`src/rtl/icache_pkg.sv`:
```
// Shared types and geometry helpers for the set-associative instruction cache.
package icache_pkg;

    typedef enum logic [1:0] {IDLE, FILL, DONE} state_t;

    function automatic int off_bits(input int line_words);
        return $clog2(line_words);
    endfunction

    function automatic int set_bits(input int sets);
        return $clog2(sets);
    endfunction

    function automatic int tag_bits(input int addr_w, input int sets, input int line_words);
        return addr_w - $clog2(sets) - $clog2(line_words);
    endfunction

    // Lowest-index invalid way wins; with every way valid fall back to round robin.
    // Unused way slots must be passed in as valid.
    function automatic logic [1:0] pick_victim(input logic [3:0] valid, input logic [1:0] rr);
        logic [1:0] v;
        v = rr;
        for (int w = 3; w >= 0; w--)
            if (!valid[w]) v = 2'(w);
        return v;
    endfunction

endpackage

```
`src/rtl/icache_if.sv`:
```
// Fetch-side and memory-fill signals of the instruction cache.
interface icache_if #(
    parameter int ADDR_W = 10,
    parameter int DATA_W = 16
);
    logic              req;
    logic [ADDR_W-1:0] addr_in;
    logic              flush;
    logic [DATA_W-1:0] inst_out;
    logic              busy;
    logic              mem_req;
    logic [ADDR_W-1:0] mem_addr;
    logic [DATA_W-1:0] mem_data;
    logic              mem_ack;

    modport master (
        output req, addr_in, flush, mem_data, mem_ack,
        input  inst_out, busy, mem_req, mem_addr
    );

    modport slave (
        input  req, addr_in, flush, mem_data, mem_ack,
        output inst_out, busy, mem_req, mem_addr
    );
endinterface

```
`src/rtl/icache_way.sv`:
```
// One cache way: line data array, per-set tag and valid bit; one write and one read port.
module icache_way import icache_pkg::*; #(
    parameter int DATA_W     = 16,
    parameter int SETS       = 4,
    parameter int LINE_WORDS = 8,
    parameter int TAG_W      = 5,
    localparam int SET_W     = set_bits(SETS),
    localparam int OFF_W     = off_bits(LINE_WORDS)
) (
    input  logic              clk,
    input  logic              rst,
    input  logic              inv_all,
    input  logic              wr_en,
    input  logic [SET_W-1:0]  wr_set,
    input  logic [OFF_W-1:0]  wr_off,
    input  logic [DATA_W-1:0] wr_data,
    input  logic              tag_we,
    input  logic [TAG_W-1:0]  tag_wdata,
    input  logic [SET_W-1:0]  rd_set,
    input  logic [OFF_W-1:0]  rd_off,
    output logic [DATA_W-1:0] rd_data,
    output logic [TAG_W-1:0]  rd_tag,
    output logic              rd_valid
);
    logic [DATA_W-1:0] data_q [SETS*LINE_WORDS];
    logic [TAG_W-1:0]  tag_q  [SETS];
    logic [SETS-1:0]   valid_q;

    always_ff @(posedge clk)
        if (wr_en) data_q[{wr_set, wr_off}] <= wr_data;

    always_ff @(posedge clk)
        if (tag_we) tag_q[wr_set] <= tag_wdata;

    // Invalidate wins over a same-edge line install.
    always_ff @(posedge clk)
        if (rst || inv_all) valid_q <= '0;
        else if (tag_we)    valid_q[wr_set] <= 1'b1;

    assign rd_data  = data_q[{rd_set, rd_off}];
    assign rd_tag   = tag_q[rd_set];
    assign rd_valid = valid_q[rd_set];
endmodule

```
`src/rtl/icache_assoc.sv`:
```
// N-way set-associative instruction cache with handshaked line fill and flush.
// Optional hit/miss counters when ICACHE_STATS_EN is defined.
module icache_assoc import icache_pkg::*; #(
    parameter int ADDR_W     = 10,
    parameter int DATA_W     = 16,
    parameter int SETS       = 4,
    parameter int LINE_WORDS = 8,
    parameter int WAYS       = 2
) (
    input  logic clk,
    input  logic rst,
    input  logic clk_en,
    icache_if.slave bus
`ifdef ICACHE_STATS_EN
    ,
    output logic [31:0] hit_count,
    output logic [31:0] miss_count
`endif
);
    localparam int OFF_W = off_bits(LINE_WORDS);
    localparam int SET_W = set_bits(SETS);
    localparam int TAG_W = tag_bits(ADDR_W, SETS, LINE_WORDS);

    state_t                  state;
    logic [TAG_W-1:0]        l_tag;
    logic [SET_W-1:0]        l_set;
    logic [OFF_W-1:0]        l_off, cnt;
    logic [1:0]              victim;
    logic                    flush_pend;
    logic [SETS-1:0][1:0]    rr_ptr;

    logic [OFF_W-1:0]        a_off;
    logic [SET_W-1:0]        a_set;
    logic [TAG_W-1:0]        a_tag;
    logic [SET_W-1:0]        rd_set;
    logic [OFF_W-1:0]        rd_off;

    logic [WAYS-1:0][DATA_W-1:0] rd_data;
    logic [WAYS-1:0][TAG_W-1:0]  rd_tag;
    logic [WAYS-1:0]             rd_valid, hit_way, wr_en;
    logic [DATA_W-1:0]           hit_data, fill_data;
    logic [3:0]                  valid4;
    logic [1:0]                  vsel;
    logic                        ack, last, inv_all, hit;

    assign a_off = bus.addr_in[OFF_W-1:0];
    assign a_set = bus.addr_in[OFF_W +: SET_W];
    assign a_tag = bus.addr_in[ADDR_W-1 -: TAG_W];

    // Lookups read at the incoming address; DONE reads back the freshly filled word.
    assign rd_set  = (state == IDLE) ? a_set : l_set;
    assign rd_off  = (state == IDLE) ? a_off : l_off;
    assign ack     = clk_en && (state == FILL) && bus.mem_ack;
    assign last    = (cnt == OFF_W'(LINE_WORDS-1));
    assign inv_all = clk_en && (((state == IDLE) && bus.flush) ||
                                ((state == DONE) && (flush_pend || bus.flush)));

    always_comb begin
        hit_way   = '0;
        wr_en     = '0;
        hit_data  = '0;
        fill_data = '0;
        valid4    = '1;
        for (int w = 0; w < WAYS; w++) begin
            hit_way[w] = rd_valid[w] && (rd_tag[w] == a_tag);
            if (hit_way[w]) hit_data = hit_data | rd_data[w];
            if (victim == 2'(w)) fill_data = rd_data[w];
            valid4[w] = rd_valid[w];
            wr_en[w]  = ack && (victim == 2'(w));
        end
    end

    // A flush alongside a request forces a miss; every way is invalid after it.
    assign hit  = (|hit_way) && !bus.flush;
    assign vsel = bus.flush ? 2'd0 : pick_victim(valid4, rr_ptr[a_set]);

    for (genvar w = 0; w < WAYS; w++) begin : g_way
        icache_way #(
            .DATA_W(DATA_W), .SETS(SETS), .LINE_WORDS(LINE_WORDS), .TAG_W(TAG_W)
        ) u_way (
            .clk      (clk),
            .rst      (rst),
            .inv_all  (inv_all),
            .wr_en    (wr_en[w]),
            .wr_set   (l_set),
            .wr_off   (cnt),
            .wr_data  (bus.mem_data),
            .tag_we   (wr_en[w] && last),
            .tag_wdata(l_tag),
            .rd_set   (rd_set),
            .rd_off   (rd_off),
            .rd_data  (rd_data[w]),
            .rd_tag   (rd_tag[w]),
            .rd_valid (rd_valid[w])
        );
    end

    always_ff @(posedge clk) begin
        if (rst) begin
            state        <= IDLE;
            bus.inst_out <= '0;
            l_tag        <= '0;
            l_set        <= '0;
            l_off        <= '0;
            cnt          <= '0;
            victim       <= '0;
            flush_pend   <= 1'b0;
            rr_ptr       <= '0;
        end else if (clk_en) begin
            case (state)
                IDLE: if (bus.req) begin
                    if (hit) bus.inst_out <= hit_data;
                    else begin
                        l_tag  <= a_tag;
                        l_set  <= a_set;
                        l_off  <= a_off;
                        victim <= vsel;
                        cnt    <= '0;
                        state  <= FILL;
                    end
                end
                FILL: begin
                    if (bus.flush) flush_pend <= 1'b1;
                    if (bus.mem_ack) begin
                        cnt <= cnt + 1'b1;
                        if (last) begin
                            rr_ptr[l_set] <= (rr_ptr[l_set] == 2'(WAYS-1)) ? 2'd0
                                                                          : rr_ptr[l_set] + 2'd1;
                            state <= DONE;
                        end
                    end
                end
                DONE: begin
                    bus.inst_out <= fill_data;
                    flush_pend   <= 1'b0;
                    state        <= IDLE;
                end
                default: state <= IDLE;
            endcase
        end
    end

    assign bus.busy     = (state != IDLE) && clk_en;
    assign bus.mem_req  = (state == FILL) && clk_en;
    assign bus.mem_addr = (state == FILL) ? {l_tag, l_set, cnt} : '0;

`ifdef ICACHE_STATS_EN
    logic lookup;
    assign lookup = clk_en && (state == IDLE) && bus.req;

    always_ff @(posedge clk) begin
        if (rst) begin
            hit_count  <= '0;
            miss_count <= '0;
        end else if (lookup) begin
            if (hit) begin
                if (hit_count != '1) hit_count <= hit_count + 32'd1;
            end else if (miss_count != '1) begin
                miss_count <= miss_count + 32'd1;
            end
        end
    end
`endif
endmodule

```
`src/flat_wrapper.sv`:
```
// flat-port wrapper written by rule: the top's interface ports become plain ports
module icache_assoc_flat import icache_pkg::*;
#(
    parameter int ADDR_W     = 10,
    parameter int DATA_W     = 16,
    parameter int SETS       = 4,
    parameter int LINE_WORDS = 8,
    parameter int WAYS       = 2
)
  (clk, rst, clk_en, bus_req, bus_addr_in, bus_flush, bus_mem_data, bus_mem_ack, bus_inst_out, bus_busy, bus_mem_req, bus_mem_addr);
  icache_if #(.ADDR_W(ADDR_W), .DATA_W(DATA_W)) bus_i ();
  input  logic clk;
  input  logic rst;
  input  logic clk_en;
  input wire logic [$bits(bus_i.req)-1:0] bus_req;
  input wire logic [$bits(bus_i.addr_in)-1:0] bus_addr_in;
  input wire logic [$bits(bus_i.flush)-1:0] bus_flush;
  input wire logic [$bits(bus_i.mem_data)-1:0] bus_mem_data;
  input wire logic [$bits(bus_i.mem_ack)-1:0] bus_mem_ack;
  output wire logic [$bits(bus_i.inst_out)-1:0] bus_inst_out;
  output wire logic [$bits(bus_i.busy)-1:0] bus_busy;
  output wire logic [$bits(bus_i.mem_req)-1:0] bus_mem_req;
  output wire logic [$bits(bus_i.mem_addr)-1:0] bus_mem_addr;
  assign bus_i.req = bus_req;
  assign bus_i.addr_in = bus_addr_in;
  assign bus_i.flush = bus_flush;
  assign bus_i.mem_data = bus_mem_data;
  assign bus_i.mem_ack = bus_mem_ack;
  assign bus_inst_out = bus_i.inst_out;
  assign bus_busy = bus_i.busy;
  assign bus_mem_req = bus_i.mem_req;
  assign bus_mem_addr = bus_i.mem_addr;
  icache_assoc #(.ADDR_W(ADDR_W), .DATA_W(DATA_W), .SETS(SETS), .LINE_WORDS(LINE_WORDS), .WAYS(WAYS)) u_core (.clk(clk), .rst(rst), .clk_en(clk_en), .bus(bus_i));
endmodule
```
`config.mk`:
```
export PLATFORM = ihp-sg13g2
export DESIGN_NAME = icache_assoc_flat
export DESIGN_NICKNAME = d
export VERILOG_FILES = /design/src/rtl/icache_pkg.sv /design/src/rtl/icache_if.sv /design/src/rtl/icache_way.sv /design/src/rtl/icache_assoc.sv /design/src/flat_wrapper.sv
export SDC_FILE = /design/constraint.sdc
export NUM_CORES = 1
export LEC_CHECK = 0
export BUFFER_PORTS_ARGS = -buffer_cell sg13g2_buf_2
export CAP_MARGIN = 20
export CORE_ASPECT_RATIO = 0.5
export CORE_MARGIN = 20
export CORE_UTILIZATION = 60
export CTS_CLUSTER_SIZE = 7
export DETAILED_ROUTE_END_ITERATION = 6
export GPL_TIMING_DRIVEN = 0
export PLACE_DENSITY = 0.83
export SETUP_SLACK_MARGIN = 0.3
export SYNTH_ARGS = -nofsm -noshare
export SYNTH_HDL_FRONTEND = slang
export SYNTH_SLANG_ARGS = --single-unit
```
`constraint.sdc`:
```
create_clock -name clk -period 2.4 [get_ports clk]
set_input_delay 0.48 -clock clk [delete_from_list [all_inputs] [get_ports clk]]
set_output_delay 0.48 -clock clk [all_outputs]
set_load 0.01 [all_outputs]
```
* Yosys cells after proc, flatten, opt, wreduce, memory -nomap -nowiden
Memories as Yosys holds them, arrays and structs flattened.
Index checks and enable logic that the tools add are counted.
** Storage, ports and cells
- Memories :: 4
- Input port bits :: 32
- Memory bits (read-only) :: 0
- RAM bits :: 1064
- Latch bits :: 0
- Register bits :: 50
** Operators by class
- Multiply operators :: 0
- Shift-type cells :: 0
- Bitwise operators :: 4
- Reductions and logical operators :: 31
- Eq/ne operators :: 13
- Magnitude comparators :: 4
- Add/sub/neg operators :: 2
- Multiplexer cells :: 46
- Divide/modulo/power cells :: 0
** Memory list
- u_core.g_way[0].u_way.data_q :: depth 32, width 16, read ports 1, clocked after memory_dff 0, wr ports 1, RTL line icache_way.sv:25 : logic [DATA_W-1:0] data_q [SETS*LINE_WORDS];
- u_core.g_way[1].u_way.data_q :: depth 32, width 16, read ports 1, clocked after memory_dff 0, wr ports 1, RTL line icache_way.sv:25
- u_core.g_way[0].u_way.tag_q :: depth 4, width 5, read ports 1, clocked after memory_dff 0, wr ports 1, RTL line icache_way.sv:26 : logic [TAG_W-1:0] tag_q [SETS];
- u_core.g_way[1].u_way.tag_q :: depth 4, width 5, read ports 1, clocked after memory_dff 0, wr ports 1, RTL line icache_way.sv:26
** Operators with widths (count)
- two-way mux 16 bit :: 6
- one-hot mux 16 bit (2 select lines) :: 1
- two-way mux 2 bit :: 12
- OR 16 bit :: 1
- logical AND 1 bit :: 14
- two-way mux 1 bit :: 12
- two-way mux 3 bit :: 4
- AND reduction 4 bit :: 3
- == test 5 bit :: 2
- two-way mux 10 bit :: 1
- AND reduction 5 bit :: 2
- less-than comparator 2 x 3 -> 1 bit, second input constant :: 3
- binary-select mux 2 bit (select 2 bit) :: 2
- bitwise mux 8 bit :: 1
- != test 2 bit, second input constant :: 4
- OR 4 bit :: 2
- nonzero test 2 bit :: 4
- == test 2 x 1 -> 1 bit, second input constant :: 3
- one-hot mux 3 bit (2 select lines) :: 1
- binary-select mux 1 bit (select 2 bit) :: 2
- demux 2 bit (select 2 bit) :: 1
- zero test 2 bit :: 2
- != test 2 x 1 -> 1 bit, second input constant :: 2
- one-hot mux 2 bit (2 select lines) :: 1
- 12 further kinds :: 14

* Logic depth before layout (Yosys ltp)
Gate-level depths: netlist (run 1).
- Depth in word-level cells :: 11
- Depth in mapped cells :: 16

* Hierarchy
A second synthesis (run 1) with hierarchy kept.
** Second synthesis, totals
- Cell total of the unflattened synthesis :: 3553
- Area total of the unflattened synthesis :: 98927.1 µm²
** Modules (own cells, without submodules)
- icache_way (u_core.g_way[0].u_way) :: area each 47331.7 µm², cells an instance 1657, sequential area each 26258.0 µm², instances 1
- icache_way (u_core.g_way[1].u_way) :: area each 47000.1 µm², cells an instance 1619, sequential area each 26258.0 µm², instances 1
- icache_assoc :: area each 4595.2 µm², cells an instance 277, sequential area each 2057.5 µm², instances 1

* Least setup slack after synthesis (run 1)
No wires, ideal clock.
- Path kind :: input port to flip-flop
- From :: input port bus_addr_in[3]
- To :: register u_core.l_off[1]
- Cell stages on the path :: 13
- Required time :: 2277 ps
- Data arrival time :: 2070 ps
- Path slack :: 208 ps
- Cells stage by stage :: buf_1 mux2_1 buf_4 buf_16 mux4_1 xor2_1 nor4_2 a22oi_1 o21ai_1 buf_8 buf_16 mux2_1 nor2_1
** On the way
- Cells in the longest elaborated chain, start to end :: 8
- Elaborated cells on any way between the ends :: 15
- Those cells by class :: eq/ne (2); mux (5); bitwise (1); reduce/logical (5); memory (2)
** Ends and longest elaborated chain
- start: declaration :: RTL line flat_wrapper.sv:16 : input wire logic [$bits(bus_i.addr_in)-1:0] bus_addr_in;
- two-way mux 2 bit (*) :: RTL line icache_assoc.sv:51 : assign rd_set = (state == IDLE) ? a_set : l_set;
- memory (4 x 5 bit) or binary-select mux 1 bit (select 2 bit) (tied branches)
- == test 5 bit or two-way mux 1 bit (tied branches) :: RTL line icache_assoc.sv:65, icache_way.sv:42
- logical AND 1 bit :: RTL line icache_assoc.sv:65 : hit_way[w] = rd_valid[w] && (rd_tag[w] == a_tag);
- OR reduction 2 bit (*) :: RTL line icache_assoc.sv:74 : assign hit = (|hit_way) && !bus.flush;
- logical AND 1 bit (*) :: RTL line icache_assoc.sv:74
- NOT 1 bit (no source line) (*)
- AND reduction 4 bit (no source line) (*)
- end signal: assignment :: RTL line icache_assoc.sv:116 : l_off <= a_off;
- end: declaration :: RTL line icache_assoc.sv:27 : logic [OFF_W-1:0] l_off, cnt;
Every way passes the cells marked *; elsewhere a longest branch is shown, timed or not. The select of a mux whose other input is x is not followed.
A chain may end at the register's enable or synchronous reset.

* Worst setup path in the final report (run 1)
- From :: register u_core.state[0]
- To :: register, netlist name u_core.bus.inst_out[14]
** On the way
- Cells in the longest elaborated chain, start to end :: 11
- Elaborated cells on any way between the ends :: 30
- Those cells by class :: eq/ne (5); mux (13); bitwise (1); reduce/logical (7); memory (4)
** Ends and longest elaborated chain
- start: declaration :: RTL line icache_assoc.sv:24 : state_t state;
- start signal: assignment :: RTL line icache_assoc.sv:100 : state <= IDLE;
- start signal: assignment :: RTL line icache_assoc.sv:119 : state <= FILL;
- start signal: assignment :: RTL line icache_assoc.sv:129 : state <= DONE;
- zero test 2 bit :: RTL line icache_assoc.sv:51, icache_assoc.sv:52, icache_assoc.sv:110
- two-way mux 2 bit :: RTL line icache_assoc.sv:51
- memory (4 x 5 bit) or binary-select mux 1 bit (select 2 bit) (tied branches)
- == test 5 bit or two-way mux 1 bit (tied branches) :: RTL line icache_assoc.sv:65, icache_way.sv:42
- logical AND 1 bit :: RTL line icache_assoc.sv:65
- two-way mux 16 bit :: RTL line icache_assoc.sv:66 : if (hit_way[w]) hit_data = hit_data | rd_data[w];
- OR 16 bit :: RTL line icache_assoc.sv:66
- two-way mux 16 bit :: RTL line icache_assoc.sv:66
- two-way mux 16 bit :: RTL line icache_assoc.sv:112 : if (hit) bus.inst_out <= hit_data;
- two-way mux 16 bit :: RTL line icache_assoc.sv:111 : IDLE: if (bus.req) begin
- one-hot mux 16 bit (2 select lines) :: RTL line icache_assoc.sv:110 : case (state)
Several ways; a longest one is shown, not always the timed one. The select of a mux whose other input is x is not followed.

==> flow_summary_export.csv, run 1 <==
group,metric,value,unit
synth,synth_ff_type,"dfrbpq_1",
sta,period_minus_slack,2.67,ns
setup_path,crit_chain,"buf_8, nor2_2, buf_8, buf_8, buf_16, buf_16, mux2_1, buf_4, buf_4, buf_8, nor2_2, a22oi_1, nand4_1, a22oi_1, a21oi_1",
status,status,"complete, but fails checks",
job,cap_violations,0,
die,die_h,320,um
place,post-place-cells,4943,
synth,syn_area_per_cell,26.9,um^2
setup_path,cpMostUsedCell,"buf_8",
sta,setup_viol,31,
cts,ctsHtreeMaxLevel,5,
global_routing,first_global_vias,37191,
global_routing,grt_max_degree,17,
cts,cts_buffers,209,
routing,wl_per_cell,55.4,um
sta,hold_viol,0,
sta,drv_fanout,1,
setup_path,critPathMaxFanout,8,
setup_path,slowest_delay,0.40,ns
setup_path,path_class,"reg2reg",
setup_path,cp-start-kind,"flip-flop",
routing,via_per_inst,7.41,
sta,fin_crit_sh,111,%
sta,relSlewSlack,79.1,%
power,p_leak,3260,nW
synth,netlist_area,0.0944,mm^2
finish,syn_to_final_growth,30.9,%
die,die_x,601,um
global_routing,overflow,0,
die,initial_core_util,61.0,%
sta,fmax,374,MHz
global_routing,grt_pass1_wl,378000,um
finish,antennaDiodeCount,0,
place,gp_congestion,0.531,
power,irDropWorstVdd,5.95,mV
finish,final_util,79.8,%
cts,ctsRootBufferMaster,"buf_16",
cts,ctsHoldBuffers,0,
setup_path,cp.arrival,2.94,ns
routing,remaining_drc_errors,0,
synth,ys_seq_area_share,57.8,%
global_routing,antenna_found_initial,1,
cts,clk_pin_slew_worst_paths,0.02,ns
synth,synth_cell_type_count,35,
power,p_per_area,389,mW/mm^2
routing,wl_metal2,124000,um
routing,metal4WireLength,36300,um
synth,yosysTopAreaCellShare,57.8,%
setup_path,critPathCaptureType,"flip-flop",
cts,clock_sinks,1114,
place,io_buffers,36,
die,die_area,0.193,mm^2
routing,first_pass_iters,6,
sta,worst_slew_pin_slew,0.524,ns
synth,post-synth-top-area-cell,"dfrbpq_1",
place,place_hpwl,202000,um
setup_path,critPathRequiredTime,2.67,ns
sta,grt_setup_unrepaired,"yes",
global_routing,track_usage,18.2,%
cts,clk_path_buf_depth,4,
synth,syn_inst,3505,
cts,clk_latency,0.42,ns
synth,synth_warnings,1,
finish,nets,5417,
die,rows,73,
die,design.core.area,0.155,mm^2
routing,drt_iter0_markers,4469,
worst_hold_path,hp-class,"in2reg",
synth,synth_area_leaders,"dfrbpq_1 58%, mux2_1 22%, mux4_1 9.9%",
sta,drv_slew,0,
die,pin_count,60,
power,power,48.1,mW
sta,skew,0.0136,ns
finish,drive_above_1_share,15.4,%
status,violations,"max-fanout violations, negative setup slack",
sta,fin_setup_tns,-3.27,ns
die,tap_cells,0,
finish,final_area,0.124,mm^2
routing,ant_nets,0,
routing,routed_wl,299000,um
finish,layout.cells.non_filler,5385,
sta,setup_ws,-0.271,ns
setup_path,slowest_stage,"a22oi_1",
cts,cts_tree,"done",
synth,synth-seq-cells,1114,
routing,num_vias,39928,
place,dpl_cell_area,0.105,mm^2
routing,wl_metal3,131000,um
-- synthesized netlist by cell type, types with 16 or more instances --
master	n
nand3_1	29
nand4_1	33
a21oi_1	44
inv_1	20
nor2b_1	17
buf_1	183
mux4_1	244
o21ai_1	46
nor2_1	70
dfrbpq_1	1114
nand2b_1	16
buf_4	111
and2_1	36
nand2_1	96
buf_8	25
a22oi_1	120
mux2_1	1122
buf_2	94
-- path summary, 6_finish.rpt --
| path | start | to | slack [ns] | depth (start not counted) |
|---|---|---|---|---|
| setup reg to reg | u_core.state[0] | u_core.bus.inst_out[14] | -0.27 | 15 |
| hold reg to reg | u_core.g_way[1].u_way.valid_q[2] | u_core.g_way[1].u_way.valid_q[2] | 0.29 | 2 |
| hold / removal | rst | u_core.state[1] | 0.22 | 2 |
| setup / recovery | u_core.state[0] | u_core.bus.inst_out[14] | -0.27 | 15 |
-- per-layer routing --
layer   vias to the layer above  GRT usage, %  part of all wire (%)
Metal1                    16664             -                     -
Metal2                    19655          39.1                    42
Metal4                      270          3.21                    12
Metal5                        -         0.971                   2.3
Metal3                     3339          30.7                    44
-- metrics by stage --
stage               hold slack [ns]  setup slack, ns
finish                        0.225           -0.271
global route                  0.152           -0.284
CTS                           0.132          -0.0352
detailed placement            0.285            -1.85
global placement              0.283           -0.787
floorplan                     0.269            0.301
-- final cells by class --
cell class / count / area, um^2
inverters: 20 / 114
flip-flops and latches: 1114 / 54600
fillers: 4413 / 31200
clock inverters: 1 / 5.44
repair buffers: 556 / 8640
tie cells: 1114 / 8080
clock buffers: 210 / 9530
multi-input cells: 1955 / 35500
plain buffers: 415 / 7110
-- where the power goes --
group / switching (mW) / total [mW] / internal [mW]
Clock: 6.38 / 19.1 / 12.7
Combinational: 1.83 / 3.52 / 1.70
Sequential: 0.0747 / 25.5 / 25.4
-- logic make-up (layout without fill, tap and decap cells) --
| logic type | count (synthesis) | in the layout | synth area share, % |
|---|---|---|---|
| other | 1 | 1114 | 0.00769 |
| DFF | 1114 | 1114 | 57.8 |
| buffers and inverters | 435 | 1202 | 4.85 |
| AOI/OAI and AO/OA | 226 | 226 | 2.48 |
| muxes | 1366 | 1366 | 31.4 |
| and+or+nand+nor | 348 | 348 | 3.19 |
| xor gates and xnor gates | 15 | 15 | 0.231 |
-- cells in the final DEF, fill, tap and decap left out --
master	Yosys	final
or4_1	3	3
o21ai_1	46	46
buf_8	25	208
nor3_1	15	15
a221oi_1	9	9
nand3b_1	1	1
nor2b_2	0	4
a21o_1	6	6
mux4_1	244	244
nand2_1	96	60
and3_1	4	4
nand2_2	1	37
inv_4	0	1
a22oi_1	120	120
nand2b_1	16	16
mux2_1	1122	1122
and2_2	0	2
a21oi_1	44	42
or2_1	10	10
tiehi	1	1114
buf_16	2	321
nor2b_1	17	13
nand4_1	33	33
nor4_2	2	2
buf_2	94	90
nand3_1	29	29
inv_1	20	20
buf_1	183	436
dfrbpq_2	0	1
dfrbpq_1	1114	1113
a21oi_2	1	3
nor2_1	70	46
nor2_2	10	34
xor2_1	8	8
buf_4	111	126
and2_1	36	34
or3_1	1	1
xnor2_1	7	7
nor4_1	4	4
-- what timing repair did --
action,4_1_cts,5_1_grt
pin swaps,81,86
gates cloned,0,0
setup buffers,73,157
resized for setup,672,253
endpoints found under the setup margin,729,727
-- worst max-delay path, delay by kind of cell, from the launching register on --
family / cells / cell delay [ns]
AOI/OAI and AO/OA: 3 / 0.87
buffers and inverters: 8 / 0.83
and+or+nand+nor: 3 / 0.46
DFF: 1 / 0.19
muxes: 1 / 0.16
-- registers in the layout (all words and copies together) (netlist names) --
signal                      flops
u_core.bus.inst_out            16
u_core.cnt                      3
u_core.flush_pend               1
u_core.g_way.u_way.data_q    1024
u_core.g_way.u_way.tag_q       40
u_core.g_way.u_way.valid_q      8
u_core.l_off                    3
u_core.l_set                    2
u_core.l_tag                    5
u_core.rr_ptr                   8
u_core.state                    2
u_core.victim                   2
Note: power is estimated with default switching activity, not from simulation.
==> run 2: changes to the inputs <==
- ABC_AREA: not set -> 1
==> flow_summary_export.csv, run 2 <==
group,metric,value,unit
status,status,"complete, but fails checks",
status,violations,"max-fanout violations, negative setup slack",
sta,skew,0.0139,ns
setup_path,setup.worst_path.end,"u_core.bus.inst_out[15]",
synth,synth_warnings,1,
routing,metal4WireLength,86100,um
cts,clk_pin_slew_worst_paths,0.02,ns
place,io_buffers,53,
die,pin_count,60,
setup_path,worstSetupStartpoint,"u_core.state[1]",
die,die_h,332,um
place,gp_congestion,0.721,
sta,relSlewSlack,72.2,%
routing,num_vias,64147,
synth,yosysTopAreaCellShare,53.4,%
place,place_ws,-2.19,ns
routing,wl_metal3,183000,um
cts,ctsHoldBuffers,0,
setup_path,critPathMaxFanout,8,
global_routing,overflow,0,
finish,final_area,0.132,mm^2
synth,synth_cell_type_count,30,
worst_hold_path,hp-start,"rst",
power,power,58.9,mW
finish,layout_commonest_cell,"nand2_1",
setup_path,critPathRequiredTime,2.71,ns
finish,syn_to_final_growth,28.9,%
cts,clock_sinks,1114,
finish,final_util,78.6,%
power,p_leak,3410,nW
sta,setup_ws,-0.648,ns
cts,ctsHtreeMaxLevel,5,
cts,cts_tree,"done",
routing,routed_wl,453000,um
power,irDropWorstVdd,23.4,mV
cts,ctsRootBufferMaster,"buf_16",
place,post-place-cells,8333,
die,initial_core_util,61.0,%
global_routing,grt_pass1_wl,574000,um
cts,cts_buffers,209,
sta,grt_setup_unrepaired,"yes",
finish,ff_latch_area,0.0546,mm^2
global_routing,antenna_found_initial,1,
global_routing,first_global_vias,55600,
power,p_per_area,447,mW/mm^2
sta,worst_slew_pin_slew,0.697,ns
finish,final_cell_mix,"1356 x nand2_1, 1207 x o21ai_1, 1114 x tiehi",
sta,hold_ws,0.243,ns
sta,fmax,328,MHz
synth,netlist_area,0.102,mm^2
routing,drt_iter0_markers,10459,
setup_path,cp.arrival,3.36,ns
finish,layout.cells.non_filler,8650,
setup_path,worstReg2RegEnd,"u_core.bus.inst_out[15]",
die,rows,76,
sta,drv_slew,0,
routing,ant_nets,0,
worst_hold_path,hold_depth,2,
global_routing,track_usage,26.5,%
sta,setup_viol,16,
setup_path,path_class,"reg2reg",
synth,post-synth-top-area-cell,"dfrbpq_1",
finish,top_regs,"u_core.g_way.u_way.data_q: 1024 flops, u_core.g_way.u_way.tag_q: 40 flops, u_core.bus.inst_out: 16 flops",
routing,via_per_inst,7.42,
die,design.core.area,0.168,mm^2
setup_path,reg2reg_slack,-0.65,ns
die,tap_cells,0,
global_routing,grt_max_degree,17,
setup_path,rr_startpoint,"u_core.state[1]",
finish,multi_input_area,0.0402,mm^2
synth,synth-seq-cells,1114,
finish,largest-register,"u_core.g_way.u_way.data_q",
setup_path,cp-start-kind,"flip-flop",
sta,fin_setup_tns,-6.39,ns
synth,synth_ff_type,"dfrbpq_1",
synth,yosysMostFrequentCell,"nand2_1",
synth,syn_area_per_cell,15.5,um^2
setup_path,critPathCaptureType,"flip-flop",
sta,drv_fanout,6,
routing,first_pass_iters,6,
routing,wl_per_cell,52.4,um
sta,hold_viol,0,
finish,fill_cells,6077,
sta,fin_crit_sh,127,%
finish,nets,8677,
synth,synth_area_leaders,"dfrbpq_1 53%, o21ai_1 11%, nand2_1 9.9%",
die,die_x,624,um
finish,drive_above_1_share,15.5,%
sta,period_minus_slack,3.05,ns
job,cap_violations,0,
routing,wl_metal2,136000,um
finish,largest_register_ffs,1024,
setup_path,worstRegToRegCells,17,
synth,ys_seq_area_share,53.4,%
die,die_area,0.207,mm^2
synth,synthTopCellsByCount,"1396 x nand2_1, 1207 x o21ai_1, 1114 x dfrbpq_1",
place,dpl_cell_area,0.115,mm^2
cts,clk_latency,0.43,ns
synth,syn_inst,6606,
place,place_hpwl,344000,um
routing,remaining_drc_errors,0,
worst_hold_path,hp-class,"in2reg",
cts,clk_path_buf_depth,4,
[run 2: cell count changes after synthesis, sizes merged, moves of 18 or more]
cell    before   now
o21ai       46  1207
nand3       29   772
mux4       244     0
nand2b      16   737
nor2b       17    35
a22oi      120     3
nand4       33     0
inv         20   212
buf        415   655
nor2        80   153
a21oi       45   235
nand2       97  1469
mux2      1122     0
and2        36     3
[run 2: final cells by class]
class	count	area share, %
sequential	1114	41.4
multi-input combinational	4624	30.5
timing repair buffer	715	7.29
clock buffer	210	7.23
buffer	655	6.49
tie	1114	6.14
inverter	212	0.904
antenna	5	0.0207
clock inverter	1	0.00413
[run 2: how the worst min path moves through the flow]
stage / end
after floorplan: u_core.g_way[0].u_way.data_q[1][0]
after global placement: u_core.g_way[1].u_way.data_q[10][0]
after detailed placement: u_core.g_way[0].u_way.data_q[22][3]
after CTS: u_core.state[0]
after global routing: u_core.state[0]
final: u_core.flush_pend
[run 2: timing repair]
action / CTS / global route
setup buffers: 64 / 37
setup endpoints to repair: 860 / 596
pin swaps: 124 / 120
gates resized for setup: 790 / 262
[run 2: cells by family (layout without fill, tap and decap cells)]
logic type	after synthesis	after routing	share of synthesized area, %
AOI/OAI and AO/OA	1449	1449	12.9
and+or+nand+nor	3172	3172	25.6
buffers and inverters	867	1793	7.98
other	1	1119	0.00710
DFF	1114	1114	53.4
xor gates and xnor gates	3	3	0.0426
[run 2: power by group]
part / total [mW] / internal (mW) / switching [mW]
Clock: 19.2 / 12.7 / 6.47
Combinational: 12.6 / 4.30 / 8.35
Sequential: 27.1 / 26.6 / 0.474
Total: 58.9 / 43.6 / 15.3
[run 2: worst max-delay path: stages (launching register included)]
cell and delay (ns):
dfrbpq_2 0.19, buf_16 0.08, nor2_2 0.07, buf_8 0.09, buf_1 0.08, nand2_1 0.05, o21ai_1 0.07, buf_8 0.13
buf_2 0.09, buf_2 0.24, buf_1 0.23, buf_1 0.42, nand3_1 0.62, nand2_1 0.14, a21oi_2 0.05, nor2_2 0.15
nand2_1 0.10, nor2b_1 0.08
[run 2: per-layer routing]
metal   track usage, %  share of wire, %
Metal4            9.11                19
Metal5            8.38                11
Metal2            47.0                30
Metal3            41.7                40
==> run 3: changes to the inputs <==
- BUFFER_PORTS_ARGS: -buffer_cell sg13g2_buf_2 -> not set
- CAP_MARGIN: 20 -> 25
- DONT_BUFFER_PORTS: not set -> 1
- PLACE_DENSITY: 0.83 -> 0.82
- clock period: 2.4 -> 3.9 ns (I/O delays scaled with it)
==> flow_summary_export.csv, run 3 (same netlist as run 2, synthesis figures left out) <==
group,metric,value,unit
routing,routed_wl,425000,um
cts,ctsRootBufferMaster,"buf_16",
power,p_per_area,280,mW/mm^2
finish,layout_commonest_cell,"nand2_1",
place,gp_congestion,0.725,
setup_path,critPathRequiredTime,4.22,ns
global_routing,overflow,0,
global_routing,grt_pass1_wl,551000,um
power,sw_frac_of_total,25.5,%
status,status,"complete, but fails checks",
power,p_leak,3530,nW
die,pin_count,60,
place,io_buffers,0,
sta,fin_setup_tns,0,ns
die,die_x,624,um
cts,ctsHoldBuffers,0,
routing,ant_nets,0,
finish,syn_to_final_growth,21.5,%
sta,relSlewSlack,73.1,%
routing,wl_metal2,128000,um
cts,cts_tree,"done",
sta,grt_setup_unrepaired,"yes",
place,place_hpwl,343000,um
finish,top_regs,"u_core.g_way.u_way.data_q: 1024 flops, u_core.g_way.u_way.tag_q: 40 flops, u_core.bus.inst_out: 16 flops",
setup_path,critPathCaptureType,"flip-flop",
routing,num_vias,59892,
global_routing,track_usage,25.5,%
sta,drv_fanout,3,
finish,largest_register_ffs,1024,
die,die_h,332,um
power,comb_power_share,18.2,%
sta,period_minus_slack,3.80,ns
sta,fin_crit_sh,97.4,%
cts,clk_latency,0.44,ns
die,die_area,0.207,mm^2
routing,wl_per_cell,50.1,um
finish,drive_above_1_share,9.90,%
finish,nets,8523,
power,clockPowerShare,33.9,%
routing,first_pass_iters,5,
sta,setup_viol,0,
global_routing,grt_max_degree,17,
cts,clk_path_buf_depth,4,
setup_path,critPathMaxFanout,8,
routing,wl_metal3,181000,um
power,irDropWorstVdd,21.7,mV
cts,clk_pin_slew_worst_paths,0.02,ns
finish,fill_cells,7309,
routing,via_per_inst,7.05,
power,switching_power,8.87,mW
finish,final_cell_mix,"1395 x nand2_1, 1207 x o21ai_1, 1114 x dfrbpq_1, 1114 x tiehi, 772 x nand3_1",
job,cap_violations,0,
die,rows,76,
sta,drv_slew,0,
routing,remaining_drc_errors,0,
cts,ctsHtreeMaxLevel,5,
cts,cts_buffers,209,
die,design.core.area,0.168,mm^2
status,violations,"max-fanout violations",
sta,fmax,263,MHz
routing,metal4WireLength,70600,um
power,seqPwrFrac,47.9,%
setup_path,cp.arrival,4.12,ns
die,tap_cells,0,
sta,hold_viol,0,
power,p_int,25.9,mW
sta,worst_slew_pin_slew,0.676,ns
setup_path,path_class,"reg2reg",
finish,largest-register,"u_core.g_way.u_way.data_q",
sta,skew,0.0217,ns
finish,final_util,74.1,%
setup_path,cp-start-kind,"flip-flop",
cts,clock_sinks,1114,
routing,drt_iter0_markers,8222,
routing,top_layer_used,"Metal5",
global_routing,antenna_found_initial,1,
worst_hold_path,hp-class,"reg2reg",
die,initial_core_util,61.0,%
global_routing,first_global_vias,53728,
run 3: changes by cell type in the layout (fill, tap and decap cells not counted), sizes merged:
cell,delta
buf,-154
run 3: worst max-delay path, cell delays in order (launching register included):
cell	delay, ns
dfrbpq_1	0.20
buf_16	0.09
nor2_2	0.07
buf_8	0.09
buf_8	0.07
buf_1	0.18
nand2_1	0.12
nand2_2	0.17
buf_4	0.17
buf_8	0.10
buf_2	0.24
buf_8	0.16
buf_2	0.22
buf_4	0.21
buf_2	0.27
nand3_1	0.14
nand3_1	0.10
nand3_1	0.45
a21oi_1	0.19
nor2_1	0.08
a21oi_1	0.09
nor2_2	0.09
nand2_2	0.04
nor2b_2	0.10
run 3: path summary, 6_finish.rpt:
kind                                      startpoint                                 end  slack [ns]  cells after the start
setup / recovery                     u_core.state[1]              u_core.bus.inst_out[7]        0.10                     23
hold / removal    u_core.g_way[0].u_way.data_q[2][8]  u_core.g_way[0].u_way.data_q[2][8]        0.28                      2
setup reg to reg                     u_core.state[1]              u_core.bus.inst_out[7]        0.10                     23
hold reg to reg   u_core.g_way[0].u_way.data_q[2][8]  u_core.g_way[0].u_way.data_q[2][8]        0.28                      2
run 3: power groups by stage:
stage               clock network, mW  registers [mW]  logic (mW)
floorplan                           0            16.6        2.84
global placement                    0            16.7        5.03
detailed placement                  0            16.7        5.73
CTS                              11.5            16.6        5.82
global route                     12.0            16.7        6.15
finish                           11.8            16.6        6.31
run 3: what timing repair did:
item                       CTS  global route
pin swaps                    6             2
setup buffers                0             0
hold endpoints to repair     0             0
resized for setup           86             2
setup endpoints to repair   16             3
run 3: layout make-up:
cell class	count	area (um^2)	area share, %
Antenna cell	5	27.2	0.0219
Buffer	655	6970	5.62
Clock buffer	210	9530	7.67
Clock inverter	1	5.44	0.00438
Inverter	212	1190	0.957
Multi-Input combinational cell	4624	39500	31.8
Sequential cell	1114	54600	44.0
Tie cell	1114	8080	6.51
Timing Repair Buffer	561	4220	3.40
run 3: stage by stage:
step / worst slack [ns] / std cells / area, um^2 / hold slack, ns / power, mW
2_1_floorplan: 1.68 / 7719 / 110000 / 0.265 / 19.5
3_3_place_gp: 0.503 / 7719 / 110000 / 0.275 / 21.7
3_5_place_dp: -0.761 / 8279 / 114000 / 0.278 / 22.5
4_1_cts: 0.244 / 8490 / 124000 / 0.285 / 34.0
5_1_grt: 0.268 / 8493 / 124000 / 0.292 / 34.8
6_report: 0.101 / 8496 / 124000 / 0.284 / 34.7
run 3: per-layer routing:
layer | track usage (%) | up-vias
Metal1 | - | 25185
Metal2 | 44.7 | 26759
Metal3 | 41.3 | 6486
Metal4 | 7.77 | 1462
Metal5 | 8.43 | -
